==> config.mk <==
export PLATFORM = asap7
export DESIGN_NAME = ula_181_seq_flat
export DESIGN_NICKNAME = d
export VERILOG_FILES = /design/src/rtl/ula_181_seq_if.sv /design/src/rtl/ula_181_seq.sv /design/src/flat_wrapper.sv
export SDC_FILE = /design/constraint.sdc
export NUM_CORES = 1
export LEC_CHECK = 0
export BUFFER_PORTS_ARGS = -buffer_cell BUFx2_ASAP7_75t_R
export CORE_MARGIN = 2.5
export CORE_UTILIZATION = 50
export CORNER = BC
export DETAILED_ROUTE_END_ITERATION = 8
export GPL_TIMING_DRIVEN = 0
export PLACE_DENSITY_LB_ADDON = 0.1
export SYNTH_ARGS = -nofsm -noshare
export SYNTH_HDL_FRONTEND = slang
export SYNTH_SLANG_ARGS = --single-unit
==> constraint.sdc <==
# times in ps, capacitances in fF
create_clock -name clk -period 250 [get_ports clk]
set_input_delay 50 -clock clk [delete_from_list [all_inputs] [get_ports clk]]
set_output_delay 50 -clock clk [all_outputs]
set_load 0.5 [all_outputs]
==> src/rtl/ula_181_seq_if.sv <==
// Handshake/operand bus for the sequenced 74181-style ULA.
// The slave modport is the ULA side. The master modport is the producer/consumer side.
interface ula_181_seq_if #(
  parameter int WIDTH = 16
) ();
  logic             in_valid;
  logic             in_ready;
  logic [WIDTH-1:0] a;
  logic [WIDTH-1:0] b;
  logic [3:0]       s;
  logic             m;
  logic             c_in;
  logic             out_valid;
  logic             out_ready;
  logic [WIDTH-1:0] f;
  logic             c_out;
  logic             ovf;
  logic             zero;
  logic             a_eq_b;
  logic             busy;

  modport master (
    output in_valid, a, b, s, m, c_in, out_ready,
    input  in_ready, out_valid, f, c_out, ovf, zero, a_eq_b, busy
  );

  modport slave (
    input  in_valid, a, b, s, m, c_in, out_ready,
    output in_ready, out_valid, f, c_out, ovf, zero, a_eq_b, busy
  );
endinterface

==> src/rtl/ula_181_seq.sv <==
// Sequenced 74181-style ULA. It evaluates one SLICE_W-bit slice per clock.
// The ripple carry between slices is held in a register, which behaves like
// cascaded 74181 chips spread out in time.
module ula_181_seq #(
  parameter int WIDTH   = 16,
  parameter int SLICE_W = 4
) (
  input  logic           clk,
  input  logic           rst_n,
  ula_181_seq_if.slave   bus
);

  localparam int NS = WIDTH / SLICE_W;
  localparam int CW = (NS > 1) ? $clog2(NS) : 1;

  typedef enum logic [1:0] {
    IDLE = 2'd0,
    RUN  = 2'd1,
    DONE = 2'd2
  } state_t;

  state_t r_state;
  state_t w_state_next;

  logic [WIDTH-1:0]   r_a;
  logic [WIDTH-1:0]   r_b;
  logic [3:0]         r_s;
  logic               r_m;
  logic               r_carry;
  logic [CW-1:0]      r_cnt;
  logic [WIDTH-1:0]   r_f;
  logic               r_c_out;
  logic               r_ovf;
  logic               r_zero;
  logic               r_a_eq_b;
  logic               r_out_valid;

  logic               w_in_ready;
  logic               w_accept;
  logic               w_last;
  logic [SLICE_W-1:0] w_as;
  logic [SLICE_W-1:0] w_bs;
  logic [SLICE_W-1:0] w_t1;
  logic [SLICE_W-1:0] w_t2;
  logic [SLICE_W:0]   w_sum;
  logic [SLICE_W-1:0] w_fs;
  logic               w_cout;
  logic               w_ovf;
  logic [WIDTH-1:0]   w_f_next;

  // Handshake decode: a finished result that is being consumed frees the block on the same edge.
  always_comb begin
    w_in_ready = (r_state == IDLE) || ((r_state == DONE) && bus.out_ready);
    w_accept   = bus.in_valid && w_in_ready;
    w_last     = (r_cnt == CW'(NS - 1));
  end

  // State register.
  always_ff @(posedge clk or negedge rst_n) begin
    if (!rst_n) r_state <= IDLE;
    else        r_state <= w_state_next;
  end

  // Next-state logic.
  always_comb begin
    w_state_next = r_state;
    case (r_state)
      IDLE:    if (w_accept) w_state_next = RUN;
      RUN:     if (w_last) w_state_next = DONE;
      DONE:    if (bus.out_ready) w_state_next = w_accept ? RUN : IDLE;
      default: w_state_next = IDLE;
    endcase
  end

  // Slice evaluation. The current slice is selected by the counter, and the
  // result is merged into f at that slice's position.
  always_comb begin
    w_as     = '0;
    w_bs     = '0;
    w_t1     = '0;
    w_t2     = '0;
    w_fs     = '0;
    w_cout   = 1'b0;
    w_ovf    = 1'b0;
    w_f_next = r_f;
    for (int unsigned k = 0; k < NS; k++) begin
      if (r_cnt == CW'(k)) begin
        w_as = r_a[k*SLICE_W +: SLICE_W];
        w_bs = r_b[k*SLICE_W +: SLICE_W];
      end
    end
    case (r_s[1:0])
      2'b00: w_t1 = w_as;
      2'b01: w_t1 = w_as | w_bs;
      2'b10: w_t1 = w_as | ~w_bs;
      default: w_t1 = '1;
    endcase
    case (r_s[3:2])
      2'b00: w_t2 = '0;
      2'b01: w_t2 = w_as & ~w_bs;
      2'b10: w_t2 = w_as & w_bs;
      default: w_t2 = w_as;
    endcase
    w_sum = {1'b0, w_t1} + {1'b0, w_t2} + {{SLICE_W{1'b0}}, r_carry};
    if (r_m) begin
      case (r_s)
        4'b0000: w_fs = ~w_as;
        4'b0001: w_fs = ~(w_as | w_bs);
        4'b0010: w_fs = ~w_as & w_bs;
        4'b0011: w_fs = '0;
        4'b0100: w_fs = ~(w_as & w_bs);
        4'b0101: w_fs = ~w_bs;
        4'b0110: w_fs = w_as ^ w_bs;
        4'b0111: w_fs = w_as & ~w_bs;
        4'b1000: w_fs = ~w_as | w_bs;
        4'b1001: w_fs = ~(w_as ^ w_bs);
        4'b1010: w_fs = w_bs;
        4'b1011: w_fs = w_as & w_bs;
        4'b1100: w_fs = '1;
        4'b1101: w_fs = w_as | ~w_bs;
        4'b1110: w_fs = w_as | w_bs;
        default: w_fs = w_as;
      endcase
    end else begin
      w_fs   = w_sum[SLICE_W-1:0];
      w_cout = w_sum[SLICE_W];
      // The carry into the MSB is recovered from the sum bit and the two term bits.
      w_ovf  = (w_sum[SLICE_W-1] ^ w_t1[SLICE_W-1] ^ w_t2[SLICE_W-1]) ^ w_cout;
    end
    for (int unsigned k = 0; k < NS; k++) begin
      if (r_cnt == CW'(k)) w_f_next[k*SLICE_W +: SLICE_W] = w_fs;
    end
  end

  // Datapath: operand capture, per-slice result and carry, and final flags.
  always_ff @(posedge clk or negedge rst_n) begin
    if (!rst_n) begin
      r_a         <= '0;
      r_b         <= '0;
      r_s         <= '0;
      r_m         <= 1'b0;
      r_carry     <= 1'b0;
      r_cnt       <= '0;
      r_f         <= '0;
      r_c_out     <= 1'b0;
      r_ovf       <= 1'b0;
      r_zero      <= 1'b0;
      r_a_eq_b    <= 1'b0;
      r_out_valid <= 1'b0;
    end else if (w_accept) begin
      r_a         <= bus.a;
      r_b         <= bus.b;
      r_s         <= bus.s;
      r_m         <= bus.m;
      r_carry     <= bus.c_in & ~bus.m;
      r_cnt       <= '0;
      r_out_valid <= 1'b0;
    end else if (r_state == RUN) begin
      r_f     <= w_f_next;
      r_carry <= w_cout;
      r_cnt   <= r_cnt + 1'b1;
      if (w_last) begin
        r_out_valid <= 1'b1;
        r_c_out     <= w_cout;
        r_ovf       <= w_ovf;
        r_zero      <= (w_f_next == '0);
        r_a_eq_b    <= (r_a == r_b);
      end
    end else if ((r_state == DONE) && bus.out_ready) begin
      r_out_valid <= 1'b0;
    end
  end

  assign bus.in_ready  = w_in_ready;
  assign bus.out_valid = r_out_valid;
  assign bus.f         = r_f;
  assign bus.c_out     = r_c_out;
  assign bus.ovf       = r_ovf;
  assign bus.zero      = r_zero;
  assign bus.a_eq_b    = r_a_eq_b;
  assign bus.busy      = (r_state == RUN);

endmodule
==> src/flat_wrapper.sv <==
// flat-port wrapper written by rule: the top's interface ports become plain ports
module ula_181_seq_flat 
#(
  parameter int WIDTH   = 16,
  parameter int SLICE_W = 4
)
  (clk, rst_n, bus_in_valid, bus_a, bus_b, bus_s, bus_m, bus_c_in, bus_out_ready, bus_in_ready, bus_out_valid, bus_f, bus_c_out, bus_ovf, bus_zero, bus_a_eq_b, bus_busy);
  ula_181_seq_if #(.WIDTH(WIDTH)) bus_i ();
  input  logic clk;
  input  logic rst_n;
  input wire logic [$bits(bus_i.in_valid)-1:0] bus_in_valid;
  input wire logic [$bits(bus_i.a)-1:0] bus_a;
  input wire logic [$bits(bus_i.b)-1:0] bus_b;
  input wire logic [$bits(bus_i.s)-1:0] bus_s;
  input wire logic [$bits(bus_i.m)-1:0] bus_m;
  input wire logic [$bits(bus_i.c_in)-1:0] bus_c_in;
  input wire logic [$bits(bus_i.out_ready)-1:0] bus_out_ready;
  output wire logic [$bits(bus_i.in_ready)-1:0] bus_in_ready;
  output wire logic [$bits(bus_i.out_valid)-1:0] bus_out_valid;
  output wire logic [$bits(bus_i.f)-1:0] bus_f;
  output wire logic [$bits(bus_i.c_out)-1:0] bus_c_out;
  output wire logic [$bits(bus_i.ovf)-1:0] bus_ovf;
  output wire logic [$bits(bus_i.zero)-1:0] bus_zero;
  output wire logic [$bits(bus_i.a_eq_b)-1:0] bus_a_eq_b;
  output wire logic [$bits(bus_i.busy)-1:0] bus_busy;
  assign bus_i.in_valid = bus_in_valid;
  assign bus_i.a = bus_a;
  assign bus_i.b = bus_b;
  assign bus_i.s = bus_s;
  assign bus_i.m = bus_m;
  assign bus_i.c_in = bus_c_in;
  assign bus_i.out_ready = bus_out_ready;
  assign bus_in_ready = bus_i.in_ready;
  assign bus_out_valid = bus_i.out_valid;
  assign bus_f = bus_i.f;
  assign bus_c_out = bus_i.c_out;
  assign bus_ovf = bus_i.ovf;
  assign bus_zero = bus_i.zero;
  assign bus_a_eq_b = bus_i.a_eq_b;
  assign bus_busy = bus_i.busy;
  ula_181_seq #(.WIDTH(WIDTH), .SLICE_W(SLICE_W)) u_core (.clk(clk), .rst_n(rst_n), .bus(bus_i));
endmodule
Word level (Yosys, flattened, before mapping)
Index checks and enable logic that the tools add are counted.
{"block": "op_classes", "n_addsub": 3, "n_eq_ne": 28, "muxes": 31, "bitwise": 18, "n_reduce_logical": 15}
{"operator": "case mux 4 bit (15 select lines)", "count": 1}
{"operator": "2-to-1 mux 4 bit", "count": 13}
{"operator": "== test 4 bit, second input constant", "count": 7}
{"operator": "case mux 4 bit (3 select lines)", "count": 2}
{"operator": "inverter 4 bit", "count": 5}
{"operator": "== test 16 bit", "count": 1}
{"operator": "== test 4 x 3 -> 1 bit, second input constant", "count": 4}
{"operator": "zero test 16 bit", "count": 1}
{"operator": "bitwise AND 4 bit", "count": 3}
{"operator": "OR 4 bit", "count": 3}
{"operator": "== test 2 bit, second input constant", "count": 5}
{"operator": "2-to-1 mux 2 bit", "count": 5}
{"operator": "2-to-1 mux 1 bit", "count": 9}
{"operator": "== test 2 x 1 -> 1 bit, second input constant", "count": 4}
{"operator": "== test 4 x 2 -> 1 bit, second input constant", "count": 2}
{"operator": "zero test 2 bit", "count": 4}
{"operator": "case mux 2 bit (3 select lines)", "count": 1}
{"operator": "AND reduction 3 bit", "count": 2}
{"operator": "adder 4 x 4 -> 5 bit", "count": 1}
{"operator": "adder 5 x 1 -> 5 bit", "count": 1}
{"operator": "== test 4 x 1 -> 1 bit, second input constant", "count": 1}
{"operator": "zero test 4 bit", "count": 1}
{"operator": "inequality test 2 x 1 -> 1 bit, second input constant", "count": 2}
{"operator": "AND reduction 2 bit", "count": 2}
{"operator": "11 further kinds", "count": 15}
{"block": "word_totals", "ff_bits": 63, "inputBits": 42}

Longest topological paths before layout
Gate-level depths: netlist (run 1).
{"block": "depth", "word_depth": 14, "ltp_mapped": 11, "depth_no_buf": 9}

Least setup slack after synthesis (run 1)
Ideal clock, no wire load.
{"block": "synth_path", "kind": "flip-flop to flip-flop", "startpoint": "register u_core.r_cnt[1]", "endpoint": "register u_core.r_zero, in the netlist u_core.bus.zero", "setup_time_ps": 5.9, "t_arrival_ps": 264.0, "setup_slack_ps": -19.9, "path_stages_with_launch": 11, "path_cell_list": "DFFASRHQNx1 > BUFx12f > BUFx4f > OA211x2 > AO21x1 > AO21x1 > NAND2x2 > OA211x2 > XNOR2x2 > AO221x1 > OA211x2"}
{"block": "synth_via", "elab_chain_len": 13, "word_cells_on_any_way": 36, "classes_between": "add/sub (2); eq/ne (3); mux (16); bitwise (12); reduce/logical (3)"}
{"item": "start, declared", "line": "ula_181_seq.sv:30", "rtl": "logic [CW-1:0] r_cnt;"}
{"item": "start signal, assigned", "line": "ula_181_seq.sv:161", "rtl": "r_cnt <= r_cnt + 1'b1;"}
{"item": "zero test 2 bit", "line": "ula_181_seq.sv:87, ula_181_seq.sv:131"}
{"item": "2-to-1 mux 4 bit (4 in a row)", "line": "ula_181_seq.sv:87", "rtl": "if (r_cnt == CW'(k)) begin"}
{"item": "inverter 4 bit"}
{"item": "OR 4 bit or bitwise AND 4 bit (tied branches)"}
{"item": "case mux 4 bit (3 select lines), on equally long branches", "line": "ula_181_seq.sv:92, ula_181_seq.sv:98"}
{"item": "adder 4 x 4 -> 5 bit", "line": "ula_181_seq.sv:104", "rtl": "w_sum = {1'b0, w_t1} + {1'b0, w_t2} + {{SLICE_W{1'b0}}, r_carry};"}
{"item": "adder 5 x 1 -> 5 bit", "line": "ula_181_seq.sv:104"}
{"item": "2-to-1 mux 4 bit", "line": "ula_181_seq.sv:105", "rtl": "if (r_m) begin"}
{"item": "2-to-1 mux 4 bit", "line": "ula_181_seq.sv:131", "rtl": "if (r_cnt == CW'(k)) w_f_next[k*SLICE_W +: SLICE_W] = w_fs;"}
{"item": "zero test 16 bit", "line": "ula_181_seq.sv:166", "rtl": "r_zero <= (w_f_next == '0);"}
{"item": "end signal, assigned", "line": "ula_181_seq.sv:166"}
{"item": "end, declared", "line": "ula_181_seq.sv:34", "rtl": "logic r_zero;"}
Parallel ways exist; a longest one is shown, timed or not.
A chain may end at the register's enable or synchronous reset.

Worst setup path in the final report (run 1)
{"block": "layout_path", "startpoint": "register u_core.r_cnt[1]", "endpoint": "register u_core.r_f[7], in the netlist u_core.bus.f[7]"}
{"block": "layout_via", "elab_chain_len": 12, "word_cells_on_any_way": 31, "classes_between": "add/sub (2); eq/ne (3); mux (13); bitwise (12); reduce/logical (1)"}
{"item": "zero test 2 bit", "line": "ula_181_seq.sv:87"}
{"item": "2-to-1 mux 4 bit (4 in a row)", "line": "ula_181_seq.sv:87"}
{"item": "inverter 4 bit"}
{"item": "OR 4 bit or bitwise AND 4 bit (tied branches)"}
{"item": "case mux 4 bit (3 select lines), on equally long branches", "line": "ula_181_seq.sv:92, ula_181_seq.sv:98"}
{"item": "adder 4 x 4 -> 5 bit", "line": "ula_181_seq.sv:104"}
{"item": "adder 5 x 1 -> 5 bit", "line": "ula_181_seq.sv:104"}
{"item": "2-to-1 mux 4 bit", "line": "ula_181_seq.sv:105"}
{"item": "2-to-1 mux 4 bit (*)", "line": "ula_181_seq.sv:131"}
{"item": "end signal, assigned", "line": "ula_181_seq.sv:159", "rtl": "r_f <= w_f_next;"}
{"item": "end, declared", "line": "ula_181_seq.sv:31", "rtl": "logic [WIDTH-1:0] r_f;"}
Every way passes the cells marked *; elsewhere a longest branch is shown, timed or not.

==> out/results.tsv, run 1 <==
metric	value	unit
run_status	complete, but fails checks	
violated_checks	setup timing	
final.fill_count	614	
synth_seq_area_share	0.4294	
clock_sink_count	63	
power.static_leakage	34.92	nW
die_area	241.7	um^2
global_route_usage_sum	0.06335	
mean_syn_cell_area	0.1394	um^2
postSynthCellCount	399	
critPathArrivalTime	321	ps
wirelength	1.297	mm
hp-class	in2reg	
crit_start	u_core.r_cnt[1]	
timing.fmax	3.468	GHz
worst_clock_skew	4.050	ps
period_needed	288.4	ps
final_min_period_over_clock_period	1.153	
relSlewSlack	0.3562	
synth_common_cells	AO21x1 (69), DFFASRHQNx1 (63), INVx1 (46)	
ioPinCount	65	
finish.utilization	0.6416	
area_growth_syn_to_layout	23.98	%
detail_route.iter0.violations	82	
synthesis.yosys.warnings	1	
starting_utilization_of_the_core_area	0.5175	
grt_pass1_vias	3741	
dp_slack	-31.04	ps
clkSlewWorstSetupHoldPaths	26	ps
num_rows	38	
antenna_cells	0	
syn-cell-area	55.62	um^2
tritoncts	done	
drt_first_pass_iters	4	
critical_path_peak_fanout	5	
worst_reg2reg_setup_slack	-38	ps
die_x	15.55	um
finalWeightedCongestion	0.5680	
dominantRegCellSynth	DFFASRHQNx1	
setup-violations-final	14	
synth-async-reset-ratio	1.000	
cts_inserted_buffers	9	
ir_drop	20.87	mV
final_critical_path_setup_slack	-38.36	ps
setup_tns	-385.4	ps
place_inst	600	
fp.coreArea	107.5	um^2
maxCapViolCount	0	
report.final.hold_viol_count	0	
cp-start-kind	flip-flop	
worst_case_clock_buffer_depth	2	
ys_top_cells_by_area	DFFASRHQNx1 (43%), AO21x1 (11%), NOR2x1 (6.6%)	
sum_of_internal_switching_and_leakage_power	3.222	mW
crit_type	reg2reg	
hold-worst-slack	12.73	ps
final_antenna_net_count	0	
slew_viol_final	0	
clock-root-buffer	BUFx2	
final_design_area_no_fill	68.96	um^2
die_height	15.55	um
finalNetCount	592	
worst_pin_slew	206.0	ps
htreeDepth	3	
pwr_density_cell	46720	nW/um^2
buffer_ports.inserted	63	
detail_routed_net_length_per_standard_cell	2.055	um
worstReg2RegStart	u_core.r_cnt[1]	
instances_no_fill	631	
grt_setup_unrepaired	yes	
netlist.top_cell.by_area	DFFASRHQNx1	
setup.worst_path.end_class	flip-flop	
yosysMostFrequentCell	AO21x1	
drc_violations_left	0	
worst_min_path_start	bus_a[4]	
synth.ff_latch_count	63	
globalRoute.totalOverflow	0	
drive_above_1_share	0.3712	
netlist-cell-type-count	35	
maximum_number_of_pins_on_one_net_before_global_route_repair	64	
first_pass_grt_wire_length	1.951	mm
routed-via-count	4129	
total_placed_instance_area	65.32	um^2
cp.required	283	ps
post_drt_via_cell_ratio	6.544	
clk_latency	47	ps
place.detailed.hpwl	1.032	mm
share_of_the_synthesized_area_in_the_top_cell_type	0.4294	
==> critical path, cell delays in order, from the launching register on <==
cell and delay, ps:
DFFASRHQNx1 54, BUFx6f 19, BUFx12f 14, NAND2x2 6, OA211x2 31, OA21x2 20
AO211x2 21, OA211x2 27, OA31x2 23, XNOR2x1 21, BUFx3 17, NOR2x1 6
AO21x1 12
==> where the power goes <==
part	switching, mW	leakage, nW	total [mW]	internal, mW
sequential	0.195	7.15	0.818	0.622
clock	0.145	1.12	0.262	0.116
combinational	0.987	26.6	2.14	1.16
==> flip-flops by register name, summed over array words and instances (netlist names) <==
signal                flops
u_core.bus.a_eq_b         1
u_core.bus.c_out          1
u_core.bus.f             16
u_core.bus.out_valid      1
u_core.bus.ovf            1
u_core.bus.zero           1
u_core.r_a               16
u_core.r_b               16
u_core.r_carry            1
u_core.r_cnt              2
u_core.r_m                1
u_core.r_s                4
u_core.r_state            2
==> metal layers <==
| metal | GRT usage | vias to the layer above | routed length [um] |
|---|---|---|---|
| M2 | 0.1295 | 2223 | 448 |
| M1 | - | 1583 | - |
| M3 | 0.1248 | 265 | 621 |
| M4 | 0.02567 | 58 | 148 |
| M6 | 0 | 0 | 0 |
| M5 | 0.02988 | 0 | 79 |
| M7 | 0 | - | 0 |
==> worst paths after layout <==
kind | to | cells after the start
worst max-delay path | u_core.bus.f[7] | 12
worst min-delay path | u_core.r_a[4] | 2
worst max register to register | u_core.bus.f[7] | 12
worst min register to register | u_core.bus.c_out | 2
max in group asynchronous | u_core.r_a[15] | 1
min in group asynchronous | u_core.bus.a_eq_b | 1
==> cells by family (layout without fill, tap and decap cells) <==
group                     Yosys count  in the layout  share of synthesized area
and+or+nand+nor                   122            122                     0.2003
DFF                                63             63                     0.4294
AOI/OAI and AO/OA                 123            123                     0.2343
xor gates and xnor gates           22             22                    0.06396
other                               1             63                  0.0007864
buffers and inverters              68            162                    0.07130
==> placed cells by master, fill, tap and decap left out, drive strengths merged, types with 9 or more instances in the layout <==
cell type,n
INV,52
OA21,12
AND2,15
DFFASRHQN,63
XNOR2,19
OA211,21
AO21,69
NAND2,21
NOR2,42
AND3,21
OR3,9
BUF,110
TIEHI,63
==> what timing repair did <==
item / 4_1_cts / 5_1_grt
gates resized for setup: 9 / 9
endpoints found under the setup margin: 14 / 17
hold buffers: 0 / 0
hold endpoints to repair: 0 / 0
cloned: 1 / 0
pin swaps: 13 / 7
setup buffers: 9 / 5
==> area by class of cell <==
class | count | area, um^2 | share of cell area
Multi-Input combinational cell | 267 | 28.21 | 0.4091
Sequential cell | 63 | 23.88 | 0.3463
Timing Repair Buffer | 78 | 6.182 | 0.08964
Tie cell | 63 | 2.756 | 0.03996
Inverter | 48 | 2.231 | 0.03235
Tap cell | 76 | 2.216 | 0.03214
Buffer | 20 | 1.968 | 0.02854
Clock buffer | 12 | 1.196 | 0.01734
Clock inverter | 4 | 0.3208 | 0.004651
No activity file was read; power rests on OpenSTA's default activity.
==> run 2: changes to the inputs <==
--- a/config.mk
+++ b/config.mk
@@ -6,7 +6,7 @@
 export NUM_CORES = 1
 export LEC_CHECK = 0
 export BUFFER_PORTS_ARGS = -buffer_cell BUFx2_ASAP7_75t_R
-export CORE_MARGIN = 2.5
+export CORE_MARGIN = 1.5
 export CORE_UTILIZATION = 50
 export CORNER = BC
 export DETAILED_ROUTE_END_ITERATION = 8
==> run 2 against run 1 <==
The run still ends with setup timing unresolved. Clock skew rose by 0.14 ps. Sequential cell count did not move. Routed wire length fell by 2.0%. Design area rose by 1.1%.
==> out/results.tsv, run 2 (synthesized netlist as in run 1, its figures left out) <==
metric	value	unit	change
run_status	complete, but fails checks		
violated_checks	setup timing		
worst_pin_slew	205.7	ps	-0.3045 ps
routed-via-count	4224		+2.3%
die_height	13.55	um	-13%
ioPinCount	65		unchanged
multi_input_comb_area	28.20	um^2	about the same
finish.utilization	0.6453		+0.003727
detail_route.iter0.violations	80		-2.4%
total_placed_instance_area	65.32	um^2	unchanged
final_design_area_no_fill	69.72	um^2	+1.1%
crit_type	reg2reg		
worst_case_clock_buffer_depth	2		unchanged
instances_no_fill	638		+1.1%
final_min_period_over_clock_period	1.108		-0.04497
num_rows	38		unchanged
drc_violations_left	0		unchanged
htreeDepth	3		unchanged
area_growth_syn_to_layout	25.35	%	
setup.worst_path.end_class	flip-flop		
grt_pass1_vias	3950		+5.6%
ir_drop	22.07	mV	+5.7%
final.fill_count	618		+0.65%
final_antenna_net_count	0		unchanged
antenna_cells	0		unchanged
ff_latch_area	23.88	um^2	unchanged
starting_utilization_of_the_core_area	0.5148		-0.002654
drt_first_pass_iters	4		unchanged
mostFrequentLayoutCell	BUFx2		
clk_latency	47	ps	about the same
drive_above_1_share	0.3808		+0.009612
relSlewSlack	0.3571		+0.0009520
clock-root-buffer	BUFx2		
maxCapViolCount	0		unchanged
cp-start-kind	flip-flop		
final_critical_path_setup_slack	-27.12	ps	+11.24 ps
die_x	13.55	um	-13%
grt_setup_unrepaired	yes		
power.static_leakage	35.83	nW	+2.6%
critPathArrivalTime	319	ps	-2 ps
dp_slack	-30.48	ps	+0.5565 ps
post_cts_hold_buffer_count	0		unchanged
timing.fmax	3.609	GHz	+4.1%
hp-class	in2reg		
cp.required	292	ps	+9 ps
clkSlewWorstSetupHoldPaths	26	ps	about the same
setup-violations-final	16		+2
pwr_density_cell	48120	nW/um^2	+3.0%
buffer_ports.inserted	63		unchanged
die_area	183.5	um^2	-24%
detail_routed_net_length_per_standard_cell	1.992	um	-3.1%
period_needed	277.1	ps	-11.24 ps
globalRoute.totalOverflow	0		unchanged
cts_inserted_buffers	9		unchanged
clock_sink_count	63		unchanged
report.final.hold_viol_count	0		unchanged
wirelength	1.271	mm	-2.0%
fp.coreArea	108.0	um^2	+0.52%
global_route_usage_sum	0.08672		+0.02337
slew_viol_final	0		unchanged
finalWeightedCongestion	0.5429		-4.4%
tritoncts	done		
hold-worst-slack	12.68	ps	-0.05100 ps
most_used_cells_in_the_layout_excluding_fill_and_tap_cells	BUFx2 (86), AO21x1 (68), DFFASRHQNx1 (63), TIEHIx1 (63), INVx1 (45)		
place_inst	600		unchanged
critical_path_peak_fanout	5		unchanged
post_drt_via_cell_ratio	6.621		+1.2%
maximum_number_of_pins_on_one_net_before_global_route_repair	64		unchanged
first_pass_grt_wire_length	1.990	mm	+2.0%
finalNetCount	599		+1.2%
place.detailed.hpwl	966.6	um	-6.3%
worst_clock_skew	4.185	ps	+0.1356 ps
==> run 2: changes by cell type in the layout (fill, tap and decap cells not counted), moves of 2 or more <==
cell / before / now
BUFx3: 11 / 20
BUFx2: 89 / 86
AO221x1: 3 / 1
AO221x2: 0 / 2
BUFx6f: 3 / 5
INVx4: 0 / 2
==> run 2: final cells by class <==
class	instances	share of cell area
well taps	76	0.03179
inverters	48	0.03116
multi-input cells	267	0.4044
clock inverters	4	0.004601
clock buffers	12	0.01715
repair buffers	86	0.09975
plain buffers	19	0.02907
flip-flops and latches	63	0.3425
tie cells	63	0.03952
==> run 2: worst max-delay path, cell delays in order (launching register included) <==
cell and delay [ps]:
DFFASRHQNx1 45, BUFx6f 17, BUFx16f 16, AND2x4 14, AO211x2 18, AO21x1 17, BUFx3 14, AOI21x1 9
OA211x2 27, OA21x2 18, OA211x2 26, OA211x2 26, OA211x2 22
==> run 2: where the power goes <==
part / total [mW] / internal, mW / leakage, nW / switching (mW)
Sequential: 0.812 / 0.622 / 7.15 / 0.189
Combinational: 2.28 / 1.26 / 27.6 / 1.02
Clock: 0.263 / 0.116 / 1.12 / 0.147
==> run 2: repair_timing <==
action	in CTS	in global routing
hold endpoints to repair	0	0
pin swaps	22	12
setup buffers	19	3
gates cloned	1	0
resized for setup	16	6
endpoints found under the setup margin	14	19
==> run 2: routing by layer <==
| layer | up-vias | global-route usage | wire length, um |
|---|---|---|---|
| M5 | 0 | 0.02448 | 44 |
| M1 | 1597 | - | - |
| M4 | 45 | 0.02908 | 112 |
| M6 | 0 | 0 | 0 |
| M3 | 248 | 0.1799 | 638 |
| M2 | 2334 | 0.1896 | 475 |
| M7 | - | 0 | 0 |
==> run 2: path summary, 6_finish.rpt <==
check,start,end,slack [ps],cells past startpoint
worst max-delay path,u_core.r_cnt[1],u_core.bus.zero,-27,12
worst min register to register,u_core.bus.a_eq_b,u_core.bus.a_eq_b,49,2
min in group asynchronous,rst_n,u_core.bus.f[11],42,1
worst max register to register,u_core.r_cnt[1],u_core.bus.zero,-27,12
max in group asynchronous,rst_n,u_core.r_a[0],168,1
worst min-delay path,bus_b[6],u_core.r_b[6],13,2
==> run 2: stage by stage <==
step                TNS (ps)  total power [mW]
floorplan             -29.77             2.465
global placement      -165.1             2.732
detailed placement    -174.9             2.754
CTS                   -238.6             3.304
global route          -347.9             3.464
finish                -273.0             3.355
